File: src/rtl/sipo_frame_rx.sv
// Serial-to-parallel frame receiver: start bit 1, DATA_W bits LSB-first, optional even parity, stop bit 0.
// Optional parity stage is enabled by defining SIPO_FRAME_RX_PARITY_EN.
module sipo_frame_rx #(
  parameter int DATA_W = 8
) (
  input  logic              clock,
  input  logic              reset,
  input  logic              din,
  output logic [DATA_W-1:0] dout,
  output logic              dout_valid,
  input  logic              dout_ready,
  output logic              busy,
  output logic              frame_err,
  output logic              parity_err,
  output logic              overrun
);

  localparam int CNT_W = $clog2(DATA_W);
  localparam logic [CNT_W-1:0] LAST_BIT = CNT_W'(DATA_W - 1);

  typedef enum logic [1:0] {
    IDLE   = 2'd0,
    DATA   = 2'd1,
`ifdef SIPO_FRAME_RX_PARITY_EN
    PARITY = 2'd3,
`endif
    STOP   = 2'd2
  } state_t;

  state_t            state_q, state_d;
  logic [CNT_W-1:0]  bit_cnt_q, bit_cnt_d;
  logic [DATA_W-1:0] shreg_q, shreg_d;
  logic [DATA_W-1:0] dout_q, dout_d;
  logic              dout_valid_q, dout_valid_d;
  logic              frame_err_q, frame_err_d;
  logic              overrun_q, overrun_d;
  logic              good;
  logic              load;
`ifdef SIPO_FRAME_RX_PARITY_EN
  logic              par_bit_q, par_bit_d;
  logic              parity_err_q, parity_err_d;
`endif

  always_comb begin
    state_d      = state_q;
    bit_cnt_d    = bit_cnt_q;
    shreg_d      = shreg_q;
    dout_d       = dout_q;
    dout_valid_d = dout_valid_q;
    frame_err_d  = 1'b0;
    overrun_d    = 1'b0;
    good         = 1'b0;
    load         = 1'b0;
`ifdef SIPO_FRAME_RX_PARITY_EN
    par_bit_d    = par_bit_q;
    parity_err_d = 1'b0;
`endif

    case (state_q)
      IDLE: begin
        if (din) begin
          state_d   = DATA;
          bit_cnt_d = '0;
        end
      end
      DATA: begin
        shreg_d[bit_cnt_q] = din;
        if (bit_cnt_q == LAST_BIT) begin
          bit_cnt_d = '0;
`ifdef SIPO_FRAME_RX_PARITY_EN
          state_d   = PARITY;
`else
          state_d   = STOP;
`endif
        end else begin
          bit_cnt_d = bit_cnt_q + CNT_W'(1);
        end
      end
`ifdef SIPO_FRAME_RX_PARITY_EN
      PARITY: begin
        par_bit_d = din;
        state_d   = STOP;
      end
`endif
      STOP: begin
        // The stop bit only closes the frame; a new start must come on a later edge.
        state_d = IDLE;
        if (din) begin
          frame_err_d = 1'b1;
`ifdef SIPO_FRAME_RX_PARITY_EN
        end else if (^{shreg_q, par_bit_q}) begin
          parity_err_d = 1'b1;
`endif
        end else begin
          good = 1'b1;
        end
      end
      default: state_d = IDLE;
    endcase

    // A consume on the same edge frees the holding register for the new word.
    load      = good && (!dout_valid_q || dout_ready);
    overrun_d = good && !load;
    if (load) begin
      dout_d       = shreg_q;
      dout_valid_d = 1'b1;
    end else if (dout_valid_q && dout_ready) begin
      dout_valid_d = 1'b0;
    end
  end

  always_ff @(posedge clock or posedge reset) begin
    if (reset) begin
      state_q      <= IDLE;
      bit_cnt_q    <= '0;
      shreg_q      <= '0;
      dout_q       <= '0;
      dout_valid_q <= 1'b0;
      frame_err_q  <= 1'b0;
      overrun_q    <= 1'b0;
`ifdef SIPO_FRAME_RX_PARITY_EN
      par_bit_q    <= 1'b0;
      parity_err_q <= 1'b0;
`endif
    end else begin
      state_q      <= state_d;
      bit_cnt_q    <= bit_cnt_d;
      shreg_q      <= shreg_d;
      dout_q       <= dout_d;
      dout_valid_q <= dout_valid_d;
      frame_err_q  <= frame_err_d;
      overrun_q    <= overrun_d;
`ifdef SIPO_FRAME_RX_PARITY_EN
      par_bit_q    <= par_bit_d;
      parity_err_q <= parity_err_d;
`endif
    end
  end

  assign dout       = dout_q;
  assign dout_valid = dout_valid_q;
  assign busy       = (state_q != IDLE);
  assign frame_err  = frame_err_q;
  assign overrun    = overrun_q;
`ifdef SIPO_FRAME_RX_PARITY_EN
  assign parity_err = parity_err_q;
`else
  assign parity_err = 1'b0;
`endif

endmodule

File: config.mk
export PLATFORM = asap7
export DESIGN_NAME = sipo_frame_rx
export DESIGN_NICKNAME = d
export VERILOG_FILES = /design/src/rtl/sipo_frame_rx.sv
export SDC_FILE = /design/constraint.sdc
export NUM_CORES = 1
export LEC_CHECK = 0
export ABC_AREA = 1
export CAP_MARGIN = 10
export CORE_MARGIN = 1.2
export CORE_UTILIZATION = 54
export CORNER = TC
export CTS_BUF_LIST = BUFx4_ASAP7_75t_R
export CTS_CLUSTER_SIZE = 10
export DETAILED_ROUTE_END_ITERATION = 7
export DONT_BUFFER_PORTS = 1
export GPL_TIMING_DRIVEN = 0
export PLACE_DENSITY = 0.82
export SLEW_MARGIN = 20
export SYNTH_ARGS = -nofsm -noshare
export SYNTH_HDL_FRONTEND = slang
export SYNTH_SLANG_ARGS = --single-unit
File: constraint.sdc
# times in ps, capacitances in fF
create_clock -name clock -period 230 [get_ports clock]
set_input_delay 11.5 -clock clock [delete_from_list [all_inputs] [get_ports clock]]
set_output_delay 11.5 -clock clock [all_outputs]
set_load 1 [all_outputs]
==> results of run 1 <==
## layer usage
| layer | vias up | part of all wire [%] | global-route usage, % |
|---|---|---|---|
| M1 | 453 | - | - |
| M2 | 658 | 35 | 10.2 |
| M3 | 44 | 54 | 10.9 |
| M4 | 14 | 6.7 | 1.65 |
| M5 | 0 | 3.2 | 1.89 |
| M6 | 0 | 0 | 0 |
| M7 | - | 0 | 0 |
## flip-flops by register name, summed over array words and instances, names as in the netlist
name,flops
frame_err,1
overrun,1
dout_valid,1
bit_cnt_q,3
dout,8
state_q,2
shreg_q,8
## worst register-to-register path: stages (launching register included)
cell	delay [ps]
DFFASRHQNx1	95
INVx2	34
NAND2x2	33
OAI21x1	19
NAND2x2	15
## layout by cell type (no fill, tap or decap), types with 2 or more instances in the layout
cell type    instances
NOR3x1               5
NAND3x1             12
INVx1               24
NOR2x2               3
INVx2                4
BUFx4                3
NOR3x2               2
NAND3x2              2
DFFASRHQNx1         24
NOR2x1               9
NAND2x1              5
AOI21x1              4
BUFx12f              2
BUFx2                6
TIEHIx1             24
AND3x1               2
AO21x1               2
NAND2x2             13
OAI21x1             16
## cells by family (layout without fill, tap and decap cells)
group	count (synthesis)	after routing	share of synthesized area, %
flops	24	24	41.6
other cells	2	25	0.400
buf+inv	35	44	11.2
simple gates	54	54	35.3
compound gates	22	22	11.5
## stage by stage
step / std cells / utilization (%)
finish: 215 / 63.6
global route: 215 / 63.6
CTS: 215 / 63.6
detailed placement: 206 / 61.7
global placement: 206 / 61.7
floorplan: 160 / -
## report_power, final
part	internal [mW]	switching [mW]	total, mW
clock	0.0256	0.0372	0.0628
combinational	0.118	0.219	0.337
sequential	0.190	0.0327	0.222
## worst max path at each step
| stage | from | endpoint | slack, ps | depth (start not counted) |
|---|---|---|---|---|
| floorplan | bit_cnt_q[2]$_DFFE_PP0P_ | shreg_q[1]$_DFFE_PP0P_ | 36 | 4 |
| global placement | bit_cnt_q[2]$_DFFE_PP0P_ | shreg_q[1]$_DFFE_PP0P_ | 26 | 4 |
| detailed placement | bit_cnt_q[2]$_DFFE_PP0P_ | shreg_q[1]$_DFFE_PP0P_ | 22 | 4 |
| CTS | bit_cnt_q[2]$_DFFE_PP0P_ | shreg_q[4]$_DFFE_PP0P_ | 18 | 4 |
| global route | bit_cnt_q[2]$_DFFE_PP0P_ | shreg_q[1]$_DFFE_PP0P_ | 12 | 4 |
| finish | bit_cnt_q[2]$_DFFE_PP0P_ | shreg_q[4]$_DFFE_PP0P_ | 18 | 4 |
## area by class of cell
type / instances / area (um^2)
clock inverters: 1 / 0.0729
plain buffers: 4 / 0.744
clock buffers: 3 / 0.306
fillers: 186 / 14.3
tie cells: 25 / 1.09
well taps: 46 / 1.34
inverters: 31 / 1.71
repair buffers: 5 / 0.365
multi-input cells: 76 / 10.2
flip-flops and latches: 24 / 9.10
==> results.sh, run 1 <==
export IMPL_ys_seq_area_share_pct=41.6
export IMPL_r2r_start="bit_cnt_q[2]$_DFFE_PP0P_"
export IMPL_fin_ws_ps=17.8
export IMPL_crit_arrival_ps=249
export IMPL_max_freq_ghz=4.71
export IMPL_grt_max_degree=25
export IMPL_min_period_over_period_pct=92.3
export IMPL_syn_area_um2=21.9
export IMPL_wl_um=283
export IMPL_yosysUniqueCellTypes=24
export IMPL_design_die_area_um2=76.8
export IMPL_nets=174
export IMPL_syn_mean_instance_area_um2=0.160
export IMPL_r2r_setup_slack_ps=18
export IMPL_synth_top_area_share_pct=41.6
export IMPL_num_antenna_cells=0
export IMPL_core_um2=39.2
export IMPL_worst_pin_slew_ps=198
export IMPL_cp_num_buf_inv=1
export IMPL_crit_chain="INVx2 -> NAND2x2 -> OAI21x1 -> NAND2x2"
export IMPL_tritoncts="built"
export IMPL_clock_path_buffers=2
export IMPL_cpPeakStageDelay_ps=95
export IMPL_cts_setup_buffers=0
export IMPL_synthTopCellsByCount="DFFASRHQNx1, INVx1, OAI21x1"
export IMPL_insertion_delay_ps=54
export IMPL_antenna_left=0
export IMPL_top_level_ports=17
export IMPL_skew_ps=3.35
export IMPL_synthArstFlopShare_pct=100
export IMPL_slew_headroom_pct=38.2
export IMPL_cts_hold_buf=5
export IMPL_p_total_mw=0.622
export IMPL_status="completed"
export IMPL_via_count=1169
export IMPL_reg2reg_depth=4
export IMPL_clock_sinks=24
export IMPL_wl_m3_um=153
export IMPL_rows=23
export IMPL_area_growth_pct=14.1
export IMPL_hold_viol=0
export IMPL_cts_root_buf="BUFx4"
export IMPL_grt_pass1_wl_um=502
export IMPL_ys_ff_latch=24
export IMPL_grt_usage_pct=5.06
export IMPL_maxSlewViolCount=0
export IMPL_grt_pass1_vias=1126
export IMPL_grt_ovfl_total=0
export IMPL_ys_flop_type="DFFASRHQNx1"
export IMPL_wl_m2_um=100
export IMPL_wl_m4_um=19
export IMPL_crit_fanout=5
export IMPL_crit_top_cell="NAND2x2"
export IMPL_route_detailed_wl_per_inst_um=1.32
export IMPL_htreeDepth=1
export IMPL_numCtsBuffers=3
export IMPL_hold_path_class="input port to asynchronous set/reset pin"
export IMPL_rsz0062_at_grt="false"
export IMPL_worstSetupStartpointType="flop"
export IMPL_hpwl_um=233
export IMPL_synthTopCellsByArea="DFFASRHQNx1, NAND3x1, NAND2x2"
export IMPL_first_iter_violations=2
export IMPL_endpoint_kind="flop"
export IMPL_placed_area_um2=24.2
export IMPL_whs_ps=1.82
export IMPL_worstPathRequired_ps=267
export IMPL_detail_route_vias_per_cell=5.44
export IMPL_fp_dieH_um=8.76
export IMPL_maxCapViolCount=0
export IMPL_pre_cts_slack_ps=22.0
export IMPL_worst_setup_path_type="flop to flop"
export IMPL_power_density_nw_per_um2=24900
export IMPL_finalSetupViolCount=0
export IMPL_post_route_cell_area_um2=24.9
export IMPL_synth_yosys_warnings=1
export IMPL_setup_tns_ps=0
export IMPL_critPathTopFamily="flip-flops"
export IMPL_clk_pin_slew_ps=26
export IMPL_period_minus_slack_ps=212
export IMPL_drive_gt1_share_pct=24.3
export IMPL_r2r_end="shreg_q[4]$_DFFE_PP0P_"
export IMPL_cpMaxStageDelayCell="DFFASRHQNx1"
export IMPL_power_static_leakage_nw=15.0
export IMPL_gp_congestion=0.478
export IMPL_peakVddDrop_mv=6.98
export IMPL_firstDrtPassIters=2
export IMPL_cts_resized_gates=0
export IMPL_synth_top_area_cell="DFFASRHQNx1"
export IMPL_initial_core_util_pct=55.7
export IMPL_drc_errors=0
export IMPL_io_buffer_count=0
export IMPL_postSynthCellCount=137
export IMPL_die_width_um=8.76
Note: power is estimated with default switching activity, not from simulation.
==> run 2: changes to the inputs <==
ABC_AREA = default   (was 1)
==> run 2 against run 1 <==
  * Utilization up 4.5 points
  * Die area down 16%
  * Highest routed layer unchanged
  * Clock skew down 0.97 ps
==> results.sh, run 2 <==
export IMPL_status="completed"
export IMPL_initial_core_util_pct=57.1
export IMPL_gp_congestion=0.450
export IMPL_tritoncts="built"
export IMPL_reg2reg_depth=7
export IMPL_fp_dieH_um=8.03
export IMPL_synthTopCellsByCount="DFFASRHQNx1, INVx1, AND2x2, OR3x1, OAI21x1"
export IMPL_num_antenna_cells=0
export IMPL_peakVddDrop_mv=14.3
export IMPL_detail_route_vias_per_cell=5.50
export IMPL_syn_mean_instance_area_um2=0.148
export IMPL_skew_ps=2.38
export IMPL_synth_most_common_cell="DFFASRHQNx1"
export IMPL_synth_top_area_share_pct=53.1
export IMPL_io_buffer_count=0
export IMPL_cts_resized_gates=0
export IMPL_worst_pin_slew_ps=199
export IMPL_setup_tns_ps=0
export IMPL_core_um2=30.0
export IMPL_endpoint_kind="flop"
export IMPL_grt_pass1_vias=996
export IMPL_hold_path_class="input port to flop"
export IMPL_antenna_left=0
export IMPL_design_die_area_um2=64.5
export IMPL_ys_seq_area_share_pct=53.1
export IMPL_whs_endpoint="dout[3]$_DFFE_PP0P_"
export IMPL_top_level_ports=17
export IMPL_dp_cells=179
export IMPL_r2r_start="state_q[0]$_DFFE_PP0P_"
export IMPL_clk_pin_slew_ps=25
export IMPL_drive_gt1_share_pct=29.4
export IMPL_grt_usage_pct=5.13
export IMPL_mostFrequentLayoutCells="DFFASRHQNx1, TIEHIx1, INVx1, OR3x1, AND2x2"
export IMPL_ys_flop_type="DFFASRHQNx1"
export IMPL_postSynthCellCount=116
export IMPL_slew_headroom_pct=37.8
export IMPL_worstPathRequired_ps=270
export IMPL_power_density_nw_per_um2=24700
export IMPL_maxSlewViolCount=0
export IMPL_maxCapViolCount=0
export IMPL_grt_ovfl_total=0
export IMPL_grt_max_degree=25
export IMPL_first_iter_violations=20
export IMPL_insertion_delay_ps=53
export IMPL_hold_viol=0
export IMPL_crit_arrival_ps=262
export IMPL_clock_sinks=24
export IMPL_grt_util_m2_pct=11.0
export IMPL_synthTopCellsByArea="DFFASRHQNx1, AND2x2, OR3x1"
export IMPL_max_freq_ghz=4.51
export IMPL_numCtsBuffers=3
export IMPL_r2r_setup_slack_ps=8
export IMPL_crit_fanout=9
export IMPL_worst_setup_path_type="flop to flop"
export IMPL_grtUsagem3_pct=10.9
export IMPL_ys_ff_latch=24
export IMPL_rsz0062_at_grt="false"
export IMPL_min_period_over_period_pct=96.5
export IMPL_min_path_cells=3
export IMPL_cts_root_buf="BUFx4"
export IMPL_whs_ps=1.28
export IMPL_firstDrtPassIters=2
export IMPL_drc_errors=0
export IMPL_instances_no_fill=193
export IMPL_synth_top_area_cell="DFFASRHQNx1"
export IMPL_worstSetupStartpointType="flop"
export IMPL_syn_area_um2=17.1
export IMPL_synth_yosys_warnings=1
export IMPL_route_detailed_wl_per_inst_um=1.34
export IMPL_period_minus_slack_ps=222
export IMPL_via_count=1061
export IMPL_busiest_layer="M2"
export IMPL_htreeDepth=1
export IMPL_power_static_leakage_nw=14.2
export IMPL_hpwl_um=183
export IMPL_yosysUniqueCellTypes=22
export IMPL_gr_usage_m4_pct=1.12
export IMPL_synthArstFlopShare_pct=100
export IMPL_die_width_um=8.03
export IMPL_r2r_end="overrun$_DFF_PP0_"
export IMPL_wl_um=259
export IMPL_grt_pass1_wl_um=445
export IMPL_rows=20
export IMPL_finalSetupViolCount=0
export IMPL_nets=158
export IMPL_min_from="dout_ready"
export IMPL_area_growth_pct=19.2
export IMPL_clock_path_buffers=2
[run 2: layer usage]
metal	up-vias	part of all wire [%]	wire (um)
M2	588	34	89
M3	50	56	145
M7	-	0	0
M5	0	3.9	10
M4	12	5.4	14
M6	0	0	0
M1	411	-	-
[run 2: cells by family after synthesis]
| family | Yosys count | share of synthesized area, % |
|---|---|---|
| and+or+nand+nor | 42 | 21.9 |
| AOI/OAI and AO/OA | 23 | 15.3 |
| DFF | 24 | 53.1 |
| buffers and inverters | 25 | 9.27 |
| other | 2 | 0.510 |
[run 2: layout make-up]
type                    instances  area, um^2
plain buffers                   7       0.758
clock buffers                   3       0.306
clock inverters                 1      0.0583
fillers                       153        9.59
inverters                      18       0.831
multi-input cells              65        6.37
flip-flops and latches         24        9.10
well taps                      40        1.17
tie cells                      25        1.09
repair buffers                 10       0.758
[run 2: power breakdown]
part / switching [mW] / internal, mW / total (mW)
Sequential: 0.0420 / 0.184 / 0.226
Combinational: 0.110 / 0.108 / 0.217
Clock: 0.0366 / 0.0249 / 0.0615
[run 2: worst max-delay path by stage]
stage	endpoint	from	slack, ps	cells after the start
after floorplan	bit_cnt_q[2]$_DFFE_PP0P_	bit_cnt_q[1]$_DFFE_PP0P_	11	5
after global placement	bit_cnt_q[2]$_DFFE_PP0P_	bit_cnt_q[1]$_DFFE_PP0P_	8	5
after detailed placement	bit_cnt_q[2]$_DFFE_PP0P_	bit_cnt_q[1]$_DFFE_PP0P_	5	5
after CTS	overrun$_DFF_PP0_	state_q[0]$_DFFE_PP0P_	7	7
after global routing	dout[1]$_DFFE_PP0P_	dout_valid$_DFFE_PP0P_	2	5
final	overrun$_DFF_PP0_	state_q[0]$_DFFE_PP0P_	8	7
[run 2: critical path, stage by stage, from the launching register on]
cell	delay (ps)
DFFASRHQNx1	62
BUFx6f	25
INVx3	9
OR3x1	34
OR3x1	31
BUFx2	20
INVx1	9
BUFx2	18
[run 2: timing repair]
| action | in CTS | in global routing |
|---|---|---|
| hold buffers | 8 | 0 |
| endpoints found under the setup margin | 0 | 1 |
| endpoints found under the hold margin | 35 | 0 |
| setup buffers | 0 | 2 |
[run 2: per-stage QoR]
stage          util [%]  setup WS, ps  instance area, um^2  power, mW
2_1_floorplan         -          11.2                 18.2      0.424
3_3_place_gp       64.3          7.79                 19.3      0.438
3_5_place_dp       64.3          5.38                 19.3      0.446
4_1_cts            67.5          7.06                 20.3      0.507
5_1_grt            68.1          2.18                 20.4      0.526
6_report           68.1          8.08                 20.4      0.505
